**src/rtl/mem_stage_lsu_if.sv**
```systemverilog
// Data-memory request/response bus between the LSU (master) and the data memory (slave).
interface mem_stage_lsu_if;
  logic        MEM_REQ;
  logic        MEM_WE;
  logic [31:0] MEM_ADDR;
  logic [31:0] MEM_WDATA;
  logic [3:0]  MEM_BE;
  logic [31:0] MEM_RDATA;
  logic        MEM_READY;

  modport master (
    output MEM_REQ,
    output MEM_WE,
    output MEM_ADDR,
    output MEM_WDATA,
    output MEM_BE,
    input  MEM_RDATA,
    input  MEM_READY
  );

  modport slave (
    input  MEM_REQ,
    input  MEM_WE,
    input  MEM_ADDR,
    input  MEM_WDATA,
    input  MEM_BE,
    output MEM_RDATA,
    output MEM_READY
  );
endinterface

```
**src/rtl/mem_stage_lsu.sv**
```systemverilog
// Memory-stage load/store unit: one data-memory request per load/store, byte-lane
// steering for stores, lane extraction and extension for loads, pipeline stall
// while the access is outstanding, and fault flagging for illegal, misaligned
// or timed-out accesses.
//
//   state  | meaning
//   IDLE   | decode EX/MEM op; issue request or pulse fault
//   ACCESS | request outstanding, waiting for MEM_READY or timeout
//   DONE   | one-cycle completion; LOAD_VALID / timeout fault presented
module mem_stage_lsu #(
  parameter int unsigned TIMEOUT = 255
) (
  input  logic                  CLK,
  input  logic                  RESET,
  input  logic                  MEM_ACCESS,
  input  logic                  MEM_READ,
  input  logic                  MEM_WRITE,
  input  logic [2:0]            FUNCT3,
  input  logic [31:0]           ALU_OUTPUT,
  input  logic [31:0]           DATA2,
  mem_stage_lsu_if.master       mem,
  output logic                  STALL,
  output logic [31:0]           LOAD_DATA,
  output logic                  LOAD_VALID,
  output logic                  ACCESS_FAULT
);

  typedef enum logic [1:0] {
    IDLE   = 2'd0,
    ACCESS = 2'd1,
    DONE   = 2'd2
  } state_t;

  localparam logic [16:0] TIMEOUT_LIM = 17'(TIMEOUT);

  state_t      state;
  state_t      state_nxt;

  logic        op;
  logic        bad_f3;
  logic        misaligned;
  logic        fault;
  logic        accept;
  logic        ready_hit;
  logic        timeout_hit;
  logic        fault_pulse;
  logic        to_fault_q;
  logic [15:0] to_cnt;
  logic [2:0]  f3_q;
  logic [1:0]  off_q;
  logic [3:0]  be_nxt;
  logic [31:0] wdata_nxt;
  logic [7:0]  byte_sel;
  logic [15:0] half_sel;
  logic [31:0] load_ext;

  assign op = MEM_ACCESS & (MEM_READ | MEM_WRITE);

  // Illegal-encoding and alignment checks on the EX/MEM instruction.
  always_comb begin
    bad_f3 = 1'b0;
    if (MEM_WRITE) begin
      bad_f3 = !(FUNCT3 inside {3'b000, 3'b001, 3'b010});
    end else begin
      bad_f3 = FUNCT3 inside {3'b011, 3'b110, 3'b111};
    end
    misaligned = ((FUNCT3[1:0] == 2'b01) && ALU_OUTPUT[0]) ||
                 ((FUNCT3[1:0] == 2'b10) && (ALU_OUTPUT[1:0] != 2'b00));
    fault = (MEM_READ & MEM_WRITE) | bad_f3 | misaligned;
  end

  // Byte enables and lane-replicated write data for the request about to issue.
  always_comb begin
    be_nxt    = 4'b1111;
    wdata_nxt = 32'd0;
    if (MEM_WRITE) begin
      case (FUNCT3[1:0])
        2'b00: begin
          be_nxt    = 4'b0001 << ALU_OUTPUT[1:0];
          wdata_nxt = {4{DATA2[7:0]}};
        end
        2'b01: begin
          be_nxt    = ALU_OUTPUT[1] ? 4'b1100 : 4'b0011;
          wdata_nxt = {2{DATA2[15:0]}};
        end
        default: begin
          be_nxt    = 4'b1111;
          wdata_nxt = DATA2;
        end
      endcase
    end
  end

  // Lane selection and sign/zero extension of the returned read word.
  always_comb begin
    case (off_q)
      2'd0:    byte_sel = mem.MEM_RDATA[7:0];
      2'd1:    byte_sel = mem.MEM_RDATA[15:8];
      2'd2:    byte_sel = mem.MEM_RDATA[23:16];
      default: byte_sel = mem.MEM_RDATA[31:24];
    endcase
    half_sel = off_q[1] ? mem.MEM_RDATA[31:16] : mem.MEM_RDATA[15:0];
    case (f3_q)
      3'b000:  load_ext = {{24{byte_sel[7]}}, byte_sel};
      3'b100:  load_ext = {24'd0, byte_sel};
      3'b001:  load_ext = {{16{half_sel[15]}}, half_sel};
      3'b101:  load_ext = {16'd0, half_sel};
      default: load_ext = mem.MEM_RDATA;
    endcase
  end

  // State register.
  always_ff @(posedge CLK) begin
    if (RESET) begin
      state <= IDLE;
    end else begin
      state <= state_nxt;
    end
  end

  // Next-state decode plus combinational stall and decode-time fault pulse.
  always_comb begin
    state_nxt   = state;
    STALL       = 1'b0;
    fault_pulse = 1'b0;
    accept      = 1'b0;
    ready_hit   = 1'b0;
    timeout_hit = 1'b0;
    case (state)
      IDLE: begin
        if (op && !fault) begin
          accept    = 1'b1;
          STALL     = 1'b1;
          state_nxt = ACCESS;
        end else if (op) begin
          fault_pulse = 1'b1;
        end
      end
      ACCESS: begin
        STALL = 1'b1;
        if (mem.MEM_READY) begin
          ready_hit = 1'b1;
          state_nxt = DONE;
        end else if (({1'b0, to_cnt} + 17'd1) >= TIMEOUT_LIM) begin
          timeout_hit = 1'b1;
          state_nxt   = DONE;
        end
      end
      DONE: begin
        // The EX/MEM register still holds the completed op here, so it is not decoded.
        state_nxt = IDLE;
      end
      default: begin
        state_nxt = IDLE;
      end
    endcase
    if (RESET) begin
      STALL       = 1'b0;
      fault_pulse = 1'b0;
      accept      = 1'b0;
      ready_hit   = 1'b0;
      timeout_hit = 1'b0;
    end
  end

  assign ACCESS_FAULT = fault_pulse | to_fault_q;

  // Request registers, timeout counter and load result.
  always_ff @(posedge CLK) begin
    if (RESET) begin
      mem.MEM_REQ   <= 1'b0;
      mem.MEM_WE    <= 1'b0;
      mem.MEM_ADDR  <= 32'd0;
      mem.MEM_WDATA <= 32'd0;
      mem.MEM_BE    <= 4'd0;
      LOAD_DATA     <= 32'd0;
      LOAD_VALID    <= 1'b0;
      to_fault_q    <= 1'b0;
      to_cnt        <= 16'd0;
      f3_q          <= 3'd0;
      off_q         <= 2'd0;
    end else begin
      LOAD_VALID <= 1'b0;
      to_fault_q <= 1'b0;
      if (accept) begin
        mem.MEM_REQ   <= 1'b1;
        mem.MEM_WE    <= MEM_WRITE;
        mem.MEM_ADDR  <= {ALU_OUTPUT[31:2], 2'b00};
        mem.MEM_WDATA <= wdata_nxt;
        mem.MEM_BE    <= be_nxt;
        f3_q          <= FUNCT3;
        off_q         <= ALU_OUTPUT[1:0];
        to_cnt        <= 16'd0;
      end
      if (ready_hit) begin
        mem.MEM_REQ <= 1'b0;
        if (!mem.MEM_WE) begin
          LOAD_DATA  <= load_ext;
          LOAD_VALID <= 1'b1;
        end
      end else if (timeout_hit) begin
        mem.MEM_REQ <= 1'b0;
        LOAD_DATA   <= 32'd0;
        LOAD_VALID  <= !mem.MEM_WE;
        to_fault_q  <= 1'b1;
      end else if (state == ACCESS) begin
        to_cnt <= to_cnt + 16'd1;
      end
    end
  end

endmodule
```
**src/flat_wrapper.sv**
```systemverilog
// flat-port wrapper written by rule: the top's interface ports become plain ports
module mem_stage_lsu_flat 
#(
  parameter int unsigned TIMEOUT = 255
)
  (CLK, RESET, MEM_ACCESS, MEM_READ, MEM_WRITE, FUNCT3, ALU_OUTPUT, DATA2, STALL, LOAD_DATA, LOAD_VALID, ACCESS_FAULT, mem_MEM_REQ, mem_MEM_WE, mem_MEM_ADDR, mem_MEM_WDATA, mem_MEM_BE, mem_MEM_RDATA, mem_MEM_READY);
  mem_stage_lsu_if mem_i ();
  input  logic CLK;
  input  logic RESET;
  input  logic MEM_ACCESS;
  input  logic MEM_READ;
  input  logic MEM_WRITE;
  input  logic [2:0] FUNCT3;
  input  logic [31:0] ALU_OUTPUT;
  input  logic [31:0] DATA2;
  output logic STALL;
  output logic [31:0] LOAD_DATA;
  output logic LOAD_VALID;
  output logic ACCESS_FAULT;
  output wire logic [$bits(mem_i.MEM_REQ)-1:0] mem_MEM_REQ;
  output wire logic [$bits(mem_i.MEM_WE)-1:0] mem_MEM_WE;
  output wire logic [$bits(mem_i.MEM_ADDR)-1:0] mem_MEM_ADDR;
  output wire logic [$bits(mem_i.MEM_WDATA)-1:0] mem_MEM_WDATA;
  output wire logic [$bits(mem_i.MEM_BE)-1:0] mem_MEM_BE;
  input wire logic [$bits(mem_i.MEM_RDATA)-1:0] mem_MEM_RDATA;
  input wire logic [$bits(mem_i.MEM_READY)-1:0] mem_MEM_READY;
  assign mem_MEM_REQ = mem_i.MEM_REQ;
  assign mem_MEM_WE = mem_i.MEM_WE;
  assign mem_MEM_ADDR = mem_i.MEM_ADDR;
  assign mem_MEM_WDATA = mem_i.MEM_WDATA;
  assign mem_MEM_BE = mem_i.MEM_BE;
  assign mem_i.MEM_RDATA = mem_MEM_RDATA;
  assign mem_i.MEM_READY = mem_MEM_READY;
  mem_stage_lsu #(.TIMEOUT(TIMEOUT)) u_core (.CLK(CLK), .RESET(RESET), .MEM_ACCESS(MEM_ACCESS), .MEM_READ(MEM_READ), .MEM_WRITE(MEM_WRITE), .FUNCT3(FUNCT3), .ALU_OUTPUT(ALU_OUTPUT), .DATA2(DATA2), .mem(mem_i), .STALL(STALL), .LOAD_DATA(LOAD_DATA), .LOAD_VALID(LOAD_VALID), .ACCESS_FAULT(ACCESS_FAULT));
endmodule
```
**config.mk**
```make
export PLATFORM = ihp-sg13g2
export DESIGN_NAME = mem_stage_lsu_flat
export DESIGN_NICKNAME = d
export VERILOG_FILES = /design/src/rtl/mem_stage_lsu_if.sv /design/src/rtl/mem_stage_lsu.sv /design/src/flat_wrapper.sv
export SDC_FILE = /design/constraint.sdc
export NUM_CORES = 1
export LEC_CHECK = 0
export BUFFER_PORTS_ARGS = -buffer_cell sg13g2_buf_2
export CAP_MARGIN = 0
export CORE_MARGIN = 30
export CORE_UTILIZATION = 55
export CTS_CLUSTER_DIAMETER = 150
export DETAILED_ROUTE_END_ITERATION = 7
export GPL_ROUTABILITY_DRIVEN = 0
export MAX_ROUTING_LAYER = Metal4
export PLACE_DENSITY = 0.94
export SLEW_MARGIN = 15
export SYNTH_ARGS = -nofsm -noshare
export SYNTH_HDL_FRONTEND = slang
export SYNTH_SLANG_ARGS = --single-unit
```
**constraint.sdc**
```tcl
create_clock -name CLK -period 2.35 [get_ports CLK]
set_input_delay 0.235 -clock CLK [delete_from_list [all_inputs] [get_ports CLK]]
set_output_delay 0.235 -clock CLK [all_outputs]
set_load 0.02 [all_outputs]
```
Word-level counts from Yosys, hierarchy flattened
Cells that the tools add are included.

cells by class
  $lt $le $gt $ge = 1
  shifts and indexed selects = 1
  bitwise gates (word level) = 6
  mux-type cells = 40
  reductions and logical operators = 20
  add/sub/neg operators = 2
  equality and inequality tests = 16

operators with widths
  kind                                                                     number
  32-bit 2-to-1 mux                                                        4
  32-bit one-hot mux with 4 select lines                                   1
  16-bit 2-to-1 mux                                                        5
  32-bit one-hot mux with 2 select lines                                   1
  8-bit one-hot mux with 3 select lines                                    1
  1-bit 2-to-1 mux                                                         20
  16-bit by 1-bit adder with 17-bit output (second input constant)         1
  17-bit by 8-bit >= comparator with 1-bit output (second input constant)  1
  16-bit by 1-bit adder with 16-bit output (second input constant)         1
  3-bit equality test (second input constant)                              4
  4-bit 2-to-1 mux                                                         2
  4-bit one-hot mux with 2 select lines                                    1
  2-bit by 1-bit equality test with 1-bit output (second input constant)   3
  3-bit by 1-bit equality test with 1-bit output (second input constant)   2
  3-bit by 2-bit equality test with 1-bit output (second input constant)   2
  2-bit logical NOT                                                        3
  3-bit logical NOT                                                        2
  2-bit 2-to-1 mux                                                         3
  3-bit nonzero test                                                       2
  2-bit equality test (second input constant)                              2
  1-bit bitwise OR                                                         4
  2-bit one-hot mux with 2 select lines                                    1
  2-bit AND reduction                                                      2
  2-bit nonzero test                                                       2
  11 further kinds                                                         16

word-level totals
  register bits after elaboration = 125
  output and inout port bits = 105
  logic and storage cells = 98

Depth between registers and ports, before layout
  depth after elaboration = 15
  mapped depth = 10
  gate-level depth less buffers = 5

Worst setup path before layout
OpenSTA, ideal clock, no wires.

  path kind = input to output
  start = input port FUNCT3[0]
  end = output port STALL
  arrival time = 1,094 ps
  stages on the path = 9
  slack = 1,021 ps
  buffers on the path = 5
  cell sequence = buf_2 -> or4_1 -> a22oi_1 -> buf_2 -> nand2_1 -> buf_2 -> buf_4 -> buf_4 -> nand2_1

on the way
  cells in the longest elaborated chain, start to end = 11

ends and longest elaborated chain
  element                                                                 RTL line              source
  from (decl)                                                             flat_wrapper.sv:13    input logic [2:0] FUNCT3;
  3-bit by 1-bit equality test with 1-bit output (tied with other cells)  mem_stage_lsu.sv:63   bad_f3 = !(FUNCT3 inside {3'b000, 3'b001, 3'b010});
  3-bit nonzero test                                                      mem_stage_lsu.sv:63
  1-bit logical NOT                                                       mem_stage_lsu.sv:63
  1-bit 2-to-1 mux                                                        mem_stage_lsu.sv:62   if (MEM_WRITE) begin
  1-bit bitwise OR                                                        mem_stage_lsu.sv:69   fault = (MEM_READ & MEM_WRITE) | bad_f3 | misaligned;
  1-bit bitwise OR (*)                                                    mem_stage_lsu.sv:69
  1-bit logical NOT (*)                                                   mem_stage_lsu.sv:131  if (op && !fault) begin
  1-bit logical AND (*)                                                   mem_stage_lsu.sv:131
  1-bit 2-to-1 mux (*)                                                    mem_stage_lsu.sv:131
  1-bit one-hot mux with 2 select lines (*)                               mem_stage_lsu.sv:129  case (state)
  1-bit 2-to-1 mux (*)                                                    mem_stage_lsu.sv:157  if (RESET) begin
  to (decl)                                                               flat_wrapper.sv:16    output logic STALL;

Every way passes the cells marked *; elsewhere a longest branch is shown, timed or not.

Final worst setup path
  start = register u_core.state[1]
  end = output port STALL

on the way
  cells in the longest elaborated chain, start to end = 3

ends and longest elaborated chain
  element                                                                              RTL line              source
  from (decl)                                                                          mem_stage_lsu.sv:36   state_t state;
  from (signal assigned)                                                               mem_stage_lsu.sv:117  state <= state_nxt;
  2-bit by 1-bit equality test with 1-bit output or 2-bit logical NOT (tied branches)  mem_stage_lsu.sv:129
  1-bit one-hot mux with 2 select lines (*)                                            mem_stage_lsu.sv:129
  1-bit 2-to-1 mux (*)                                                                 mem_stage_lsu.sv:157

Marked as above.

==> metrics.md <==
| Metric | Value |
|---|---|
| Status | `finished, violations left` |
| Failing checks | `fanout limit` |
| Gr ovfl total | `0` |
| First-pass GRT wire length | `48790 um` |
| Leakage Power | `474.8 nW` |
| Post-synth top area cell | `dfrbpq_1` |
| P_sw | `1.037 mW` |
| Initial core utilization | `55.63%` |
| Worst slew pin tran | `0.5011 ns` |
| # setup viols final | `0` |
| CTS tree | `built` |
| FMAX | `554.1 MHz` |
| TritonCTS buffer count | `49` |
| Avg Vias per Cell | `6.033` |
| Setup CP Type | `flop to output pin` |
| Clk buf depth | `3` |
| Largest family of logic cells by synthesized area | `simple AND/OR/NAND/NOR gates` |
| TritonRoute pass-1 iters | `5` |
| Total GRT Usage | `14.02%` |
| Library cells used by synthesis | `35` |
| Sink Count | `125` |
| Syn_area_per_cell | `16.17 um2` |
| Wire length on Metal3 | `13950 um` |
| Register bit total from synthesis | `125` |
| Max Cap Violations | `0` |
| Final #Nets | `1251` |
| Initial antenna violation count | `0` |
| Storage cell area | `6124 um2` |
| Arrival time worst endpoint | `1.57 ns` |
| Worst-Skew Late Latency | `0.37 ns` |
| Dpl hpwl | `24970 um` |
| Startpoint Class | `flop` |
| Die span in y | `208.5 um` |
| Ys Warns | `1` |
| Shortest period the worst path allows | `1.805 ns` |
| CP most frequent cell | `nand2_1` |
| Clk pwr share | `46.6%` |
| CP bufs+invs | `2` |
| Cts hold-fix bufs | `0` |
| WHS | `0.04170 ns` |
| Synth top area share | `50.51%` |
| RSZ-0062 raised after global routing | `false` |
| Commonest non-fill, non-tap cell in the layout | `buf_2` |
| IO Pins | `210` |
| Synth area leaders | `dfrbpq_1, nand2_1, a21oi_1` |
| Max-fanout violation count | `1` |
| Die X | `208.5 um` |
| Clock-pin slew on the worst setup and hold paths | `0.03 ns` |
| Syn Inst Count | `750` |
| Die Area | `43460 um2` |
| Combined area of the multi-input logic cells | `5224 um2` |
| CP Data Required Time | `2.12 ns` |
| CP max stage cell | `nand2_1` |
| Worst-path fanout max | `8` |
| Hold Crit Class | `primary input to flop` |
| Max_slew headroom | `80.02%` |
| PostCTS Resize Cnt | `0` |
| ANT nets after route | `0` |
| Vias in the first global route | `6618` |
| # rows | `39` |
| 1st-iter DRT viols | `625` |
| Sw Ratio | `16.97%` |
| Max-slew violations | `0` |
| Pwr/cell area | `373.0 nW/um2` |
| Setup TNS | `0 ns` |
| Largest net degree at the start of global routing | `17` |
| CP endpoint kind | `output pin` |
| Antenna diode count | `0` |
| Synth Cell Area | `12120 um2` |
| Area of the core | `21790 um2` |
| Final Skew | `0.01267 ns` |
| Compound-Gate Fraction of Synth Area | `14.45%` |
| Fraction of layout cells with a size suffix above 1 | `23.54%` |
| I/O Buffers | `207` |
| Final wirelength | `34000 um` |
| Area Growth Syn to Fin | `35.12%` |
| H-tree depth | `5` |
| Most frequent cells in the layout | `buf_2, nand2_1, dfrbpq_1, tiehi, a21oi_1` |
| Crit-path cells | `nand2b_1 -> nor4_2 -> nand2_1 -> buf_1 -> nand2_1 -> buf_2` |
| Tcrit/Tclk final | `76.80%` |
| Sequential share of the synthesized area | `50.51%` |
| Peak supply drop | `14.64 mV` |
| Combinational power share | `5.4%` |
| Via count | `6920` |
| CTS root buf | `buf_8` |
| Most used DFF post-synth | `dfrbpq_1` |
| Pint | `5.073 mW` |
| Final Hold Vio Count | `0` |
| Postcts setup bufs | `0` |
| Delay of the slowest cell on the worst path | `0.23 ns` |
| Family with the most delay on the worst path | `simple AND/OR/NAND/NOR gates` |
| Sequential power share | `48.0%` |
| Mux cell area share after synthesis | `4.235%` |
| XOR/XNOR Fraction of Synth Area | `0%` |
| # DRC | `0` |
| Number of fill cells in the layout | `849` |
| Simple-gate share of the synthesized area | `24.39%` |
| Tapcells | `0` |
| Metal2 WL | `17590 um` |
| DR WL/cell | `29.65 um` |
| Wire length on Metal4 | `2465 um` |
## metrics by stage
step / worst slack [ns] / total power [mW] / cell area, um2 / cells / utilization, %
floorplan: 1.021 / 3.133 / 13030 / 875 / -
global placement: 0.7295 / 3.248 / 14710 / 1086 / 67.52
detailed placement: 0.6727 / 3.256 / 14710 / 1086 / 67.52
CTS: 0.5302 / 6.093 / 16240 / 1138 / 74.49
global route: 0.3984 / 6.255 / 16380 / 1147 / 75.17
finish: 0.5453 / 6.111 / 16380 / 1147 / 75.17
## registers in the layout, indices dropped and copies added (netlist names)
signal	count
u_core.off_q	2
u_core.state	2
u_core.to_cnt	16
u_core.mem.MEM_BE	4
u_core.mem.MEM_ADDR	30
u_core.f3_q	3
u_core.LOAD_VALID	1
u_core.mem.MEM_REQ	1
u_core.mem.MEM_WE	1
u_core.to_fault_q	1
u_core.LOAD_DATA	32
u_core.mem.MEM_WDATA	32
## metal layers
layer | vias to the layer above | global-route usage (%) | share of wire [%]
Metal3 | 335 | 14.43 | 41
Metal5 | - | - | 0
Metal1 | 3333 | - | -
Metal4 | 0 | 0.6279 | 7.2
Metal2 | 3252 | 26.90 | 52
## cell usage after synthesis, types with 7 or more instances
cell / n
nand2_1: 155
a22oi_1: 11
nor2b_1: 30
nor2_1: 17
and3_1: 7
and2_1: 30
buf_8: 10
nand2b_1: 7
buf_1: 39
a21o_1: 18
buf_2: 14
a21oi_1: 93
mux2_1: 24
o21ai_1: 57
nand3b_1: 17
dfrbpq_1: 125
nand3_1: 40
nor3_1: 13
inv_1: 8
## worst min-delay path, delay by kind of cell
| kind | cells | cell delay [ns] |
|---|---|---|
| compound gates | 1 | 0.05 |
| simple gates | 1 | 0.03 |
| buf+inv | 1 | 0.06 |
## final cells by class
| type | count | share of cell area, % |
|---|---|---|
| sequential | 125 | 37.38 |
| multi-input combinational | 547 | 31.89 |
| timing repair buffer | 288 | 15.56 |
| clock buffer | 49 | 9.182 |
| tie | 127 | 5.626 |
| inverter | 8 | 0.2658 |
| clock inverter | 3 | 0.09968 |
## cell families (layout without fill, tap and decap cells)
group	Yosys count	in the layout
AOI/OAI and AO/OA	182	182
other	2	127
muxes	27	27
buffers and inverters	76	348
and+or+nand+nor	338	338
DFF	125	125
## path summary, 6_finish.rpt
| kind | cells after the start | startpoint | slack, ns | to |
|---|---|---|---|---|
| hold reg to reg | 2 | u_core.LOAD_DATA[14] | 0.29 | u_core.LOAD_DATA[14] |
| setup reg to reg | 7 | u_core.to_cnt[2] | 0.64 | u_core.LOAD_DATA[30] |
| hold / removal | 3 | ALU_OUTPUT[15] | 0.04 | u_core.mem.MEM_ADDR[15] |
| setup / recovery | 6 | u_core.state[1] | 0.55 | STALL |
## power groups by stage
stage	clock network (mW)	logic [mW]	registers (mW)
finish	2.85	0.328	2.93
global route	2.97	0.356	2.93
floorplan	0	0.166	2.97
global placement	0	0.293	2.95
detailed placement	0	0.301	2.96
CTS	2.85	0.307	2.93
No activity file was read; power rests on OpenSTA's default activity.
